## src/rtl/proc_run_sequencer.sv

```systemverilog
// Host-side sequencer for the single-cycle core: loads instruction/data memory,
// runs the core with a cycle budget, and reads results back, one response per command.
`timescale 1ns/1ps

module proc_run_sequencer #(
  parameter int unsigned ADDR_W  = 10,
  parameter int unsigned DATA_W  = 32,
  parameter int unsigned TIMEOUT = 4096,
  parameter int unsigned CNT_W   = 32
) (
  input  logic              clk,
  input  logic              rst,
  input  logic              cmd_valid,
  output logic              cmd_ready,
  input  logic [1:0]        cmd_op,
  input  logic [ADDR_W-1:0] cmd_addr,
  input  logic [DATA_W-1:0] cmd_wdata,
  output logic              rsp_valid,
  input  logic              rsp_ready,
  output logic [DATA_W-1:0] rsp_data,
  output logic [1:0]        rsp_status,
  output logic              imem_we,
  output logic [ADDR_W-1:0] imem_addr,
  output logic [DATA_W-1:0] imem_wdata,
  output logic              dmem_we,
  output logic [ADDR_W-1:0] dmem_addr,
  output logic [DATA_W-1:0] dmem_wdata,
  input  logic [DATA_W-1:0] dmem_rdata,
  output logic              mem_sel,
  output logic              cpu_rst,
  input  logic              cpu_done,
  output logic [CNT_W-1:0]  cycle_count
);

  localparam logic [1:0] OP_LOAD_I = 2'b00;
  localparam logic [1:0] OP_LOAD_D = 2'b01;
  localparam logic [1:0] OP_RUN    = 2'b10;
  localparam logic [1:0] OP_READ   = 2'b11;

  localparam logic [1:0] ST_OK      = 2'b00;
  localparam logic [1:0] ST_TIMEOUT = 2'b01;

  localparam logic [CNT_W-1:0]  CNT_LAST     = CNT_W'(TIMEOUT - 1);
  localparam logic [DATA_W-1:0] TIMEOUT_DATA = DATA_W'(TIMEOUT);

  typedef enum logic [2:0] {
    S_IDLE,
    S_WR_I,
    S_WR_D,
    S_RUN,
    S_RD,
    S_RESP
  } state_e;

  state_e            state_q, state_d;
  logic              phase_q, phase_d;
  logic              cmd_ready_q, cmd_ready_d;
  logic              rsp_valid_q, rsp_valid_d;
  logic [DATA_W-1:0] rsp_data_q, rsp_data_d;
  logic [1:0]        rsp_status_q, rsp_status_d;
  logic              imem_we_q, imem_we_d;
  logic [ADDR_W-1:0] imem_addr_q, imem_addr_d;
  logic [DATA_W-1:0] imem_wdata_q, imem_wdata_d;
  logic              dmem_we_q, dmem_we_d;
  logic [ADDR_W-1:0] dmem_addr_q, dmem_addr_d;
  logic [DATA_W-1:0] dmem_wdata_q, dmem_wdata_d;
  logic              mem_sel_q, mem_sel_d;
  logic              cpu_rst_q, cpu_rst_d;
  logic [CNT_W-1:0]  cycle_count_q, cycle_count_d;

  // Next-state and next-output logic; phase_q splits WR/RD into a setup and an action cycle.
  always_comb begin
    state_d       = state_q;
    phase_d       = phase_q;
    cmd_ready_d   = cmd_ready_q;
    rsp_valid_d   = rsp_valid_q;
    rsp_data_d    = rsp_data_q;
    rsp_status_d  = rsp_status_q;
    imem_we_d     = 1'b0;
    imem_addr_d   = imem_addr_q;
    imem_wdata_d  = imem_wdata_q;
    dmem_we_d     = 1'b0;
    dmem_addr_d   = dmem_addr_q;
    dmem_wdata_d  = dmem_wdata_q;
    mem_sel_d     = mem_sel_q;
    cpu_rst_d     = cpu_rst_q;
    cycle_count_d = cycle_count_q;

    unique case (state_q)
      S_IDLE: begin
        cmd_ready_d = 1'b1;
        if (cmd_valid && cmd_ready_q) begin
          cmd_ready_d = 1'b0;
          phase_d     = 1'b0;
          unique case (cmd_op)
            OP_LOAD_I: begin
              imem_addr_d  = cmd_addr;
              imem_wdata_d = cmd_wdata;
              state_d      = S_WR_I;
            end
            OP_LOAD_D: begin
              dmem_addr_d  = cmd_addr;
              dmem_wdata_d = cmd_wdata;
              state_d      = S_WR_D;
            end
            OP_RUN: begin
              cpu_rst_d     = 1'b0;
              mem_sel_d     = 1'b1;
              cycle_count_d = '0;
              state_d       = S_RUN;
            end
            OP_READ: begin
              dmem_addr_d = cmd_addr;
              state_d     = S_RD;
            end
            default: state_d = S_IDLE;
          endcase
        end
      end

      S_WR_I: begin
        if (!phase_q) begin
          phase_d   = 1'b1;
          imem_we_d = 1'b1;
        end else begin
          phase_d      = 1'b0;
          rsp_data_d   = '0;
          rsp_status_d = ST_OK;
          rsp_valid_d  = 1'b1;
          state_d      = S_RESP;
        end
      end

      S_WR_D: begin
        if (!phase_q) begin
          phase_d   = 1'b1;
          dmem_we_d = 1'b1;
        end else begin
          phase_d      = 1'b0;
          rsp_data_d   = '0;
          rsp_status_d = ST_OK;
          rsp_valid_d  = 1'b1;
          state_d      = S_RESP;
        end
      end

      S_RD: begin
        if (!phase_q) begin
          phase_d = 1'b1;
        end else begin
          phase_d      = 1'b0;
          rsp_data_d   = dmem_rdata;
          rsp_status_d = ST_OK;
          rsp_valid_d  = 1'b1;
          state_d      = S_RESP;
        end
      end

      // Done has priority over the budget check in the same cycle.
      S_RUN: begin
        if (cpu_done) begin
          rsp_data_d   = DATA_W'(cycle_count_q);
          rsp_status_d = ST_OK;
          rsp_valid_d  = 1'b1;
          cpu_rst_d    = 1'b1;
          mem_sel_d    = 1'b0;
          state_d      = S_RESP;
        end else if (cycle_count_q == CNT_LAST) begin
          rsp_data_d   = TIMEOUT_DATA;
          rsp_status_d = ST_TIMEOUT;
          rsp_valid_d  = 1'b1;
          cpu_rst_d    = 1'b1;
          mem_sel_d    = 1'b0;
          state_d      = S_RESP;
        end else begin
          cycle_count_d = cycle_count_q + CNT_W'(1);
        end
      end

      S_RESP: begin
        if (rsp_ready) begin
          rsp_valid_d = 1'b0;
          cmd_ready_d = 1'b1;
          state_d     = S_IDLE;
        end
      end

      default: begin
        state_d     = S_IDLE;
        cmd_ready_d = 1'b1;
        rsp_valid_d = 1'b0;
        cpu_rst_d   = 1'b1;
        mem_sel_d   = 1'b0;
      end
    endcase
  end

  // State and output registers.
  always_ff @(posedge clk or posedge rst) begin
    if (rst) begin
      state_q       <= S_IDLE;
      phase_q       <= 1'b0;
      cmd_ready_q   <= 1'b1;
      rsp_valid_q   <= 1'b0;
      rsp_data_q    <= '0;
      rsp_status_q  <= ST_OK;
      imem_we_q     <= 1'b0;
      imem_addr_q   <= '0;
      imem_wdata_q  <= '0;
      dmem_we_q     <= 1'b0;
      dmem_addr_q   <= '0;
      dmem_wdata_q  <= '0;
      mem_sel_q     <= 1'b0;
      cpu_rst_q     <= 1'b1;
      cycle_count_q <= '0;
    end else begin
      state_q       <= state_d;
      phase_q       <= phase_d;
      cmd_ready_q   <= cmd_ready_d;
      rsp_valid_q   <= rsp_valid_d;
      rsp_data_q    <= rsp_data_d;
      rsp_status_q  <= rsp_status_d;
      imem_we_q     <= imem_we_d;
      imem_addr_q   <= imem_addr_d;
      imem_wdata_q  <= imem_wdata_d;
      dmem_we_q     <= dmem_we_d;
      dmem_addr_q   <= dmem_addr_d;
      dmem_wdata_q  <= dmem_wdata_d;
      mem_sel_q     <= mem_sel_d;
      cpu_rst_q     <= cpu_rst_d;
      cycle_count_q <= cycle_count_d;
    end
  end

  assign cmd_ready   = cmd_ready_q;
  assign rsp_valid   = rsp_valid_q;
  assign rsp_data    = rsp_data_q;
  assign rsp_status  = rsp_status_q;
  assign imem_we     = imem_we_q;
  assign imem_addr   = imem_addr_q;
  assign imem_wdata  = imem_wdata_q;
  assign dmem_we     = dmem_we_q;
  assign dmem_addr   = dmem_addr_q;
  assign dmem_wdata  = dmem_wdata_q;
  assign mem_sel     = mem_sel_q;
  assign cpu_rst     = cpu_rst_q;
  assign cycle_count = cycle_count_q;

endmodule

```

## config.mk

```make
export PLATFORM = ihp-sg13g2
export DESIGN_NAME = proc_run_sequencer
export DESIGN_NICKNAME = d
export VERILOG_FILES = /design/src/rtl/proc_run_sequencer.sv
export SDC_FILE = /design/constraint.sdc
export NUM_CORES = 1
export LEC_CHECK = 0
export ABC_AREA = 1
export BUFFER_PORTS_ARGS = -buffer_cell sg13g2_buf_2
export CAP_MARGIN = 20
export CELL_PAD_IN_SITES_DETAIL_PLACEMENT = 0
export CELL_PAD_IN_SITES_GLOBAL_PLACEMENT = 2
export CORE_MARGIN = 22
export CORE_UTILIZATION = 33
export DETAILED_ROUTE_END_ITERATION = 8
export PLACE_DENSITY_LB_ADDON = 0.1
export SETUP_SLACK_MARGIN = 0.3
export SLEW_MARGIN = 20
export SYNTH_ARGS = -nofsm -noshare
export SYNTH_HDL_FRONTEND = slang
export SYNTH_SLANG_ARGS = --single-unit
```

## constraint.sdc

```tcl
create_clock -name clk -period 4.6 [get_ports clk]
set_input_delay 0.69 -clock clk [delete_from_list [all_inputs] [get_ports clk]]
set_output_delay 0.69 -clock clk [all_outputs]
set_load 0.05 [all_outputs]
```

# --- After elaboration in Yosys (flattened, before gate mapping) ---
# Index checks and enable logic that the tools add are counted.
classes:
  n_reduce_logical: 23
  bitwise: 3
  addsub: 1
  n_eq_ne: 18
  muxes: 42
ops:
  columns: ["cell", "n"]
  rows:
  - ["$mux W32", 8]
  - ["$pmux W32 S3", 1]
  - ["$pmux W32 S2", 1]
  - ["$add A32 B1 Y32 const B", 1]
  - ["$eq A32 B12 Y1 const B", 1]
  - ["$pmux W3 S4", 2]
  - ["$mux W1", 16]
  - ["$reduce_and A4 Y1", 4]
  - ["$mux W3", 5]
  - ["$ne A2 B2 Y1 const B", 6]
  - ["$reduce_and A3 Y1", 4]
  - ["$pmux W1 S3", 3]
  - ["$reduce_or A4 Y1", 2]
  - ["$eq A3 B2 Y1 const B", 2]
  - ["$eq A3 B3 Y1 const B", 2]
  - ["$mux W2", 3]
  - ["$reduce_bool A2 Y1", 3]
  - ["$reduce_and A5 Y1", 1]
  - ["$eq A2 B2 Y1 const B", 2]
  - ["$ne A2 B1 Y1 const B", 2]
  - ["$pmux W1 S4", 1]
  - ["$pmux W2 S2", 1]
  - ["$reduce_and A2 Y1", 2]
  - ["$reduce_or A2 Y1", 2]
  - ["10 further kinds", 12]
totals:
  output_inout_bits: 156
  wordCells: 102
  register_bits: 160
  inputBits: 81

# --- Longest topological paths before layout ---
# Gate-level depths: netlist of the first run.
depth:
  ltp_word: 4
  mapped_depth: 16
  depth_no_buf: 15

# --- Worst setup path before layout of the first run ---
# Ideal clock, no wire load.
synth_path:
  path_kind: "register -> register"
  start: "register cycle_count_q[0] (netlist: cycle_count[0])"
  end: "register cycle_count_q[31] (netlist: cycle_count[31])"
  slack_ps: 2645
  t_arrival_ps: 1836
  stages_incl_launch_ff: 14
  path_buffers: 0
  synth_period_minus_slack_ps: 1955
  setup_time_ps: 119
  required_ps: 4481
  path_cell_list: "dfrbpq_1 -> nand2_2 -> nor2_2 -> nand2_2 -> nor2_2 -> nand4_1 -> nor3_2 -> nand4_1 -> nor3_2 -> nand4_1 -> nor3_2 -> nand3_1 -> nand2b_2 -> nor2b_2"
synth_between:
  elab_chain_cells: 4
  word_cells_on_any_way: 7
  cone_classes: "1 x add/sub; 2 x eq/ne; 3 x mux; 1 x reduce/logical"
synth_rtl:
  columns: ["element", "line", "source"]
  rows:
  - ["start: declaration", "69", "logic [CNT_W-1:0] cycle_count_q, cycle_count_d;"]
  - ["start signal: assignment", "231", "cycle_count_q <= cycle_count_d;"]
  - ["$add A32 B1 Y32", "176", "cycle_count_d = cycle_count_q + CNT_W'(1);"]
  - ["$mux W32", "168", "end else if (cycle_count_q == CNT_LAST) begin"]
  - ["$mux W32", "161", "if (cpu_done) begin"]
  - ["$pmux W32 S2", "89", "unique case (state_q)"]
# Several ways; a longest one is shown, not always the timed one. The select of a mux whose other input is x is not followed.
# A chain may end at the register's enable or synchronous reset.

# --- Worst setup path in the final report of the first run ---
layout_path:
  start: "register cycle_count_q[10] (netlist: cycle_count[10])"
  end: "register cycle_count_q[31] (netlist: cycle_count[31])"
# The elaborated chain is that of the path after synthesis.

==> results.toml, run 1 <==
[outcome]
status = "finished, violations left"
violations = "fanout limit"

[setup_path]
reg2reg_depth = 13
worst_path_largest_cell_delay_ns = 0.34
cp_cell_sequence = "nand2_1 > nor2b_1 > nand2_2 > nor2_2 > nand4_1 > nor3_2 > nand4_1 > nor3_2 > nand4_1 > nor3_2 > nand3_1 > nand2b_2 > nor2b_2"
path_buf_inv = 0
cp.required_ns = 4.85
r2r_setup_slack_ns = 2.16
path_delay_family = "simple AND/OR/NAND/NOR gates"
reg2reg_from = "cycle_count[10]"
crit_path_start_kind = "flip-flop"
crit_cells = 13
cp-startpoint = "cycle_count[10]"
critPathKind = "reg -> reg"
crit_path_end = "cycle_count[31]"
r2r-end = "cycle_count[31]"
crit_path_max_fanout = 5
cp.arrival_ns = 2.69
crit_path_end_kind = "flip-flop"
crit_path_top_delay_cell = "nand4_1"

[drt]
wirelength_um = 34000
dr.pass1.iters = 4
vias = 6061
vias_per_cell = 5.79
postRouteAntennaNets = 0
wl_per_cell_um = 32.5
drtIter0Drc = 223
drc_errors = 0

[global_route]
grt_usage_pct = 7.87
grt_first_pass_wirelength_um = 50400
grt_use_metal2_pct = 18.4
grt_max_degree = 17
antenna_found_initial = 0
grt_busiest_layer = "Metal2"
grt_overflow = 0
grt_pass1_vias = 6575
metal4_usage_pct = 0
metal3_usage_pct = 13.5

[synth]
synth-warning-count = 1
yosys-top-cells-area = "dfrbpq_1 (63%), o21ai_1 (9.3%), nand2_1 (7.6%)"
ys_types = 27
synth_area_mm2 = 0.0124
synth.net_count = 809
synth_seq_cells = 159
synthDominantCellAreaShare_pct = 62.6
synth.avg_cell_area_um2 = 17.1
synth.most_common_cell = "dfrbpq_1"
synth_commonest_cells = "dfrbpq_1 (159), nand2_1 (130), o21ai_1 (128)"
synth_flop_cell = "dfrbpq_1"
synth_cells = 728
seq_area_frac_synth_pct = 62.6
synth_top_cell_by_area = "dfrbpq_1"

[die]
fp.dieH_um = 238
io_pins = 237
rows = 51
die_x_um = 238
core_area_mm2 = 0.0374
start_util_pct = 33.3
die-area_mm2 = 0.0567
taps = 0

[placed_design]
gp_congestion = 0.592
hpwl_um = 27700
placed_cells = 996
port_buffers = 235

[clock_network]
clockRootBuffer = "buf_8"
clk_pin_slew_ns = 0.03
cts_tree = "done"
postCtsResizedCells = 0
holdBufCountCts = 0
cts_setup_buffers = 0
clk_latency_ns = 0.37
htreeDepth = 5
cts_buffers = 49
cts_sinks = 159
clock_path_buffers = 3

[job]
max_cap_violations = 0

[sta]
worst_pin_slew_ns = 0.369
finalSetupViolCount = 0
fin_skew_ns = 0.0129
maxSlewHeadroom_pct = 85.3
fmaxAchievable_mhz = 410
finalMaxSlewViolations = 0
finalCritPeriodShare_pct = 53.0
drv_fanout = 1
period_minus_slack_ns = 2.44
hold_viol = 0
tns_ns = 0
rsz0062_at_grt = "no"
hold_ws_ns = 0.287

[power_and_ir_drop]
powerDensity_mw_per_mm2 = 368
ir_drop_mv = 5.46
power_mw = 6.01
p_leak_nw = 1410

[layout]
stdcell_count = 1046
drive_gt1_share_pct = 28.4
fillCellCount = 2327
diodes = 0
nNetsFinal = 1128
area_growth_syn_to_layout_pct = 31.0

[min_path]
hold_depth = 2
hp-class = "reg -> reg"
-- logic make-up after synthesis --
kind of cell              Yosys count  share of synthesized area [%]
AOI/OAI and AO/OA                 198                           14.9
buffers and inverters             122                           6.05
other                               1                         0.0583
and+or+nand+nor                   247                           16.2
DFF                               159                           62.6
xor gates and xnor gates            1                          0.117
-- power breakdown --
part / internal (mW) / total (mW) / switching [mW]
clock: 1.03 / 1.50 / 0.465
combinational: 0.475 / 1.80 / 1.33
sequential: 2.51 / 2.71 / 0.195
-- worst min-delay path by stage --
stage                        start  slack [ns]             end
floorplan                  phase_q        0.26         dmem_we
global placement    imem_wdata[11]        0.28  imem_wdata[11]
detailed placement  imem_wdata[19]        0.28  imem_wdata[19]
CTS                 imem_wdata[19]        0.29  imem_wdata[19]
global route               phase_q        0.26         dmem_we
finish                rsp_data[12]        0.29    rsp_data[12]
-- cell type report --
cell class                      instances  area [µm²]  share of cell area [%]
Multi-Input combinational cell        446        3900                    23.9
Timing Repair Buffer                  307        2650                    16.3
Sequential cell                       159        7790                    47.8
Inverter                               83         452                    2.77
Clock inverter                          1        5.44                  0.0334
Tie cell                                1        7.26                  0.0445
Clock buffer                           49        1500                    9.22
-- cell usage in the layout, fill, tap and decap left out, drive strengths merged --
cell / synthesis / layout
nor2b: 9 / 9
nand4: 6 / 6
tielo: 1 / 1
dfrbpq: 159 / 159
inv: 83 / 84
o21ai: 128 / 128
xor2: 1 / 1
nand2: 135 / 135
and2: 3 / 3
nor3: 19 / 19
nor4: 8 / 8
buf: 39 / 356
nand2b: 5 / 5
and3: 3 / 3
a21oi: 36 / 36
nor2: 43 / 43
a21o: 2 / 2
nand3b: 2 / 2
a22oi: 32 / 32
nand3: 14 / 14
-- worst min-delay path: cells and delay by family (launching register included) --
family	cells	cell delay, ns
and+or+nand+nor	1	0.04
DFF	1	0.18
AOI/OAI and AO/OA	1	0.04
-- flip-flops by register name, summed over array words and instances, names as in the netlist --
register     cells
cycle_count     32
dmem_wdata      32
imem_wdata      32
rsp_data        32
dmem_addr       10
imem_addr       10
state_q          3
cmd_ready        1
cpu_rst          1
dmem_we          1
imem_we          1
mem_sel          1
phase_q          1
rsp_status       1
rsp_valid        1
-- through the flow --
stage / setup WS (ns) / area, µm² / utilization [%]
2_1_floorplan: 0.996 / 12400 / -
3_3_place_gp: 2.26 / 14800 / 39.6
3_5_place_dp: 2.14 / 14800 / 39.6
4_1_cts: 2.13 / 16300 / 43.6
5_1_grt: 1.95 / 16300 / 43.6
6_report: 2.16 / 16300 / 43.6
-- metal layers --
layer,up-vias,wire length (µm)
Metal5,-,0
Metal2,2843,17300
Metal3,41,16400
Metal4,0,283
Metal1,3177,-
Note: power is estimated with default switching activity, not from simulation.
==> run 2, diff against run 1 <==
Settings changed: CORE_UTILIZATION 33 to 30.
Clock period 4.6 ns to 2 ns, I/O delays scaled along.
==> run 2 against run 1 <==
The flow still finishes with violations (fanout limit). Hold slack worse by 0.18 ns. Combinational power rose to 2.6 times the previous value. Non-clock buffer count up 69. Final area up 5.8%. Power up 140%. Via count up 6.5%.
==> results.toml, run 2 (synthesis gave the netlist of run 1 again) <==
[clock_network]
cts_tree = "done"
clock_path_buffers = 3
clk_latency_ns = 0.38
clockRootBuffer = "buf_8"
cts_sinks = 159
cts_buffers = 49
clk_pin_slew_ns = 0.03
htreeDepth = 5

[setup_path]
r2r_setup_slack_ns = 0.23
critPathKind = "reg -> reg"
crit_path_end_kind = "flip-flop"
reg2reg_depth = 15
r2r-end = "cycle_count[31]"
cp.arrival_ns = 2.02
reg2reg_from = "cycle_count[9]"
crit_path_start_kind = "flip-flop"
crit_path_max_fanout = 4
cp.required_ns = 2.26

[drt]
postRouteAntennaNets = 0
dr.pass1.iters = 4
wl_per_cell_um = 32.0
drc_errors = 0
vias_per_cell = 5.77
wirelength_um = 35800
vias = 6456
drtIter0Drc = 225

[sta]
fin_skew_ns = 0.0219
fmaxAchievable_mhz = 566
finalSetupViolCount = 0
tns_ns = 0
period_minus_slack_ns = 1.77
hold_viol = 0
maxSlewHeadroom_pct = 86.6
finalMaxSlewViolations = 0
worst_pin_slew_ns = 0.335
drv_fanout = 1
finalCritPeriodShare_pct = 88.4
rsz0062_at_grt = "yes"
hold_ws_ns = 0.108

[layout]
nNetsFinal = 1197
mostFrequentLayoutCells = "buf_2 (250), dfrbpq_1 (147), o21ai_1 (128), nand2_1 (123), buf_1 (113)"
stdcell_count = 1118
drive_gt1_share_pct = 33.2
area_growth_syn_to_layout_pct = 38.7
diodes = 0
final_common_cell = "buf_2"

[global_route]
antenna_found_initial = 0
grt_usage_pct = 7.57
grt_pass1_vias = 6785
grt_overflow = 0
grt_max_degree = 17
grt_first_pass_wirelength_um = 51700

[die]
core_area_mm2 = 0.0408
start_util_pct = 30.5
die-area_mm2 = 0.0614
die_x_um = 248
fp.dieH_um = 248
io_pins = 237
taps = 0
rows = 53

[placed_design]
hpwl_um = 28500
port_buffers = 235
placed_cells = 1021
gp_congestion = 0.605

[min_path]
min_from = "cmd_addr[1]"
worstHoldEndpoint = "dmem_addr[1]"
hold_depth = 3
hp-class = "in -> reg"

[power_and_ir_drop]
switching_share_pct = 32.8
powerDensity_mw_per_mm2 = 834
ir_drop_mv = 10.3
p_int_mw = 9.67
pwr-share-seq_pct = 43.0
p_clk_share_pct = 24.1
p_leak_nw = 1580
power.switching_mw = 4.72
comb_power_share_pct = 32.9

[outcome]
violations = "fanout limit"
status = "finished, violations left"

[job]
max_cap_violations = 0
## run 2: cell types whose count changed in the layout (fill, tap and decap cells not counted), sizes merged
cell | before | now
buf | 356 | 428
## run 2: how the worst max path moves through the flow
stage	slack (ns)	cells after the start	end	startpoint
6_report	0.23	15	cycle_count[31]	cycle_count[9]
5_1_grt	0.12	17	cycle_count[6]	cycle_count[3]
4_1_cts	0.29	14	cycle_count[31]	cycle_count[1]
3_5_place_dp	0.09	15	cycle_count[28]	cycle_count[1]
3_3_place_gp	0.16	14	cycle_count[9]	cycle_count[0]
2_1_floorplan	0.14	13	cycle_count[31]	cycle_count[1]
## run 2: cell type report
cell class	count	area, µm²
clock inverter	1	5.44
tie	1	7.26
sequential	159	7810
fill	2548	23500
timing repair buffer	376	3420
multi-input combinational	446	4020
clock buffer	52	1530
inverter	83	472
## run 2: repair_timing
| item | 4_1_cts | 5_1_grt |
|---|---|---|
| hold buffers | 0 | 0 |
| resized for setup | 15 | 60 |
| setup buffers | 26 | 18 |
| endpoints found under the setup margin | 63 | 74 |
| pin swaps | 4 | 11 |
## run 2: per-stage QoR
stage | area [µm²] | setup slack, ns | total power [mW] | utilization (%)
global placement | 15100 | 0.156 | 10.5 | 36.9
floorplan | 12500 | 0.145 | 8.95 | -
global route | 17300 | 0.119 | 15.0 | 42.3
detailed placement | 15100 | 0.0857 | 10.5 | 36.9
CTS | 16800 | 0.285 | 14.1 | 41.2
finish | 17300 | 0.233 | 14.4 | 42.3
## run 2: layer usage
layer	vias up	global-route usage, %	routed length, µm
Metal1	3325	-	-
Metal2	3066	17.8	18200
Metal3	65	12.9	17300
Metal4	0	0	339
Metal5	-	0	0
## run 2: critical path, cell delays in order (launching register included)
cell and delay, ns:
dfrbpq_2 0.20, nand2_2 0.06, inv_1 0.05, nand2_2 0.07
nor2_2 0.07, nand4_1 0.16, nor3_2 0.14, nand4_1 0.13
buf_1 0.11, nor3_2 0.08, nand4_1 0.15, nor3_2 0.12
buf_2 0.12, nand4_1 0.10, nand2_1 0.07, nor2b_2 0.03
## run 2: power groups by stage
stage / Clock (mW) / Combinational [mW] / Sequential (mW)
CTS: 3.51 / 4.39 / 6.20
global route: 3.66 / 5.06 / 6.28
floorplan: 0 / 1.24 / 7.71
finish: 3.47 / 4.73 / 6.19
detailed placement: 0 / 4.30 / 6.25
global placement: 0 / 4.29 / 6.23
==> run 3, diff against run 2 <==
==> constraint.sdc (replaced) <==
create_clock -name clk -period 2 [get_ports clk]
set_input_delay 0.1 -clock clk [delete_from_list [all_inputs] [get_ports clk]]
set_output_delay 0.1 -clock clk [all_outputs]
set_load 0.05 [all_outputs]
==> run 3 against run 2 <==
The flow still finishes with violations (fanout limit). Core utilization is 4.4 points higher. Sequential power hardly changed. Hold slack got worse by 0.086 ns. Critical path depth increased by 7. Combinational power is 15% higher. Sequential share of layout area decreased by 4.3 points. Count of clock-buffer cells in the layout fell by 3. Global-route usage up 0.25 points. First-iteration DRC count rose by 43%. Via count up 6.2%. Critical path type unchanged.
==> results.toml, run 3 (synthesis gave the netlist of run 1 again) <==
[power_and_ir_drop]
powerDensity_mw_per_mm2 = 792
pwr-share-seq_pct = 41.1
p_clk_share_pct = 22.8
p_int_mw = 10.2
p_leak_nw = 1500
switching_share_pct = 32.3
comb_power_share_pct = 36.0
power.switching_mw = 4.88
ir_drop_mv = 14.4
power_mw = 15.1

[setup_path]
cp_common_cell = "buf_1"
cp_cell_sequence = "nand2_2 > nor2_2 > buf_1 > buf_1 > buf_1 > buf_1 > buf_1 > buf_1 > buf_1 > buf_1 > buf_1 > buf_1 > buf_1 > buf_1 > buf_1 > buf_1 > buf_1 > nor2b_2 > and2_2 > and2_1 > nor2_1 > nor3_1"
cp.arrival_ns = 2.17
reg2reg_depth = 22
r2r-end = "cycle_count[6]"
crit_path_max_fanout = 3
cp.required_ns = 2.23
crit_path_top_delay_cell = "dfrbpq_2"
crit_path_end_kind = "flip-flop"
crit_path_start_kind = "flip-flop"
worst_path_largest_cell_delay_ns = 0.19
critPathKind = "reg -> reg"
r2r_setup_slack_ns = 0.06
reg2reg_from = "cycle_count[3]"
cp-startpoint = "cycle_count[3]"

[die]
io_pins = 237
rows = 53
die_x_um = 248
core_area_mm2 = 0.0408
taps = 0
fp.dieH_um = 248
start_util_pct = 30.5
die-area_mm2 = 0.0614

[placed_design]
gp_congestion = 0.592
placed_area_mm2 = 0.0151
port_buffers = 235
hpwl_um = 28400
post-place-ws_ns = 0.0264

[drt]
postRouteAntennaNets = 0
drc_errors = 0
wirelength_um = 37000
dr_wl_metal3_um = 17800
dr.pass1.iters = 4
drtIter0Drc = 321
drt-metal2-wl_um = 18700
top_layer = "Metal4"
route.metal4.wl_um = 512
vias_per_cell = 5.64
vias = 6854
wl_per_cell_um = 30.4

[layout]
nNetsFinal = 1298
finalInstanceArea_mm2 = 0.0191
final_common_cell = "buf_2"
drive_gt1_share_pct = 33.3
regArea_mm2 = 0.00781
multi_input_area_mm2 = 0.00412
area_growth_syn_to_layout_pct = 53.2
mostFrequentLayoutCells = "buf_2 (251), dfrbpq_1 (149), buf_1 (132), o21ai_1 (128), nand2_1 (113)"
diodes = 0
fillCellCount = 2434

[sta]
hold_viol = 0
rsz0062_at_grt = "yes"
hold_ws_ns = 0.0220
fmaxAchievable_mhz = 516
fin_skew_ns = 0.00611
finalMaxSlewViolations = 0
drv_fanout = 1
finalCritPeriodShare_pct = 97.0
worst_pin_slew_ns = 0.398
period_minus_slack_ns = 1.94
postLayoutSetupSlackWorst_ns = 0.0608
maxSlewHeadroom_pct = 84.1
finalSetupViolCount = 0

[clock_network]
clk_latency_ns = 0.37
clk_pin_slew_ns = 0.03
htreeDepth = 5
clockRootBuffer = "buf_8"
cts_sinks = 159
clock_path_buffers = 3
cts_buffers = 49
cts_tree = "done"

[outcome]
violations = "fanout limit"
status = "finished, violations left"

[global_route]
grt_max_degree = 17
grt_overflow = 0
grt_usage_pct = 7.82
antenna_found_initial = 0
grt_first_pass_wirelength_um = 54200
grt_pass1_vias = 7166

[min_path]
hp-class = "in -> reg"
hold_depth = 3
worstHoldEndpoint = "rsp_data[18]"
min_from = "dmem_rdata[18]"

[job]
max_cap_violations = 0
run 3: metrics by stage:
stage | utilization, % | cells | setup TNS [ns]
finish | 46.8 | 1216 | 0
global route | 46.8 | 1216 | -0.194
CTS | 44.6 | 1195 | 0
detailed placement | 37.0 | 1022 | 0
global placement | 37.0 | 1022 | 0
floorplan | - | 728 | 0
run 3: worst max-delay path by stage:
stage                      end  slack (ns)  cells after the start
2_1_floorplan  cycle_count[31]        0.05                     13
6_report        cycle_count[6]        0.06                     22
4_1_cts        cycle_count[31]        0.16                     13
3_5_place_dp   cycle_count[31]        0.03                     13
3_3_place_gp   cycle_count[31]        0.09                     13
5_1_grt         cycle_count[6]       -0.05                     22
run 3: worst max-delay path, delay by kind of cell, from the launching register on:
kind / cells / cell delay [ns]
buffers and inverters: 15 / 1.04
and+or+nand+nor: 7 / 0.58
DFF: 1 / 0.19
run 3: metal layers:
layer	track usage, %	up-vias
Metal2	18.3	3213
Metal1	-	3535
Metal5	0	-
Metal4	0.00715	0
Metal3	13.4	106
run 3: power groups by stage:
stage	clock network [mW]	registers [mW]	logic, mW
floorplan	0	7.71	1.29
global placement	0	6.23	4.31
detailed placement	0	6.24	4.31
CTS	3.50	6.21	4.49
global route	3.64	6.31	5.78
finish	3.45	6.21	5.44
run 3: area by class of cell:
class / instances / share of cell area, %
flip-flops and latches: 159 / 40.9
multi-input cells: 446 / 21.6
tie cells: 1 / 0.0381
inverters: 83 / 2.48
clock buffers: 49 / 7.89
repair buffers: 477 / 27.0
clock inverters: 1 / 0.0285
run 3: what timing repair did:
item | in CTS | in global routing
hold buffers | 68 | 0
setup buffers | 55 | 21
hold endpoints to repair | 109 | 0
resized for setup | 21 | 105
setup endpoints to repair | 63 | 83
pin swaps | 9 | 35
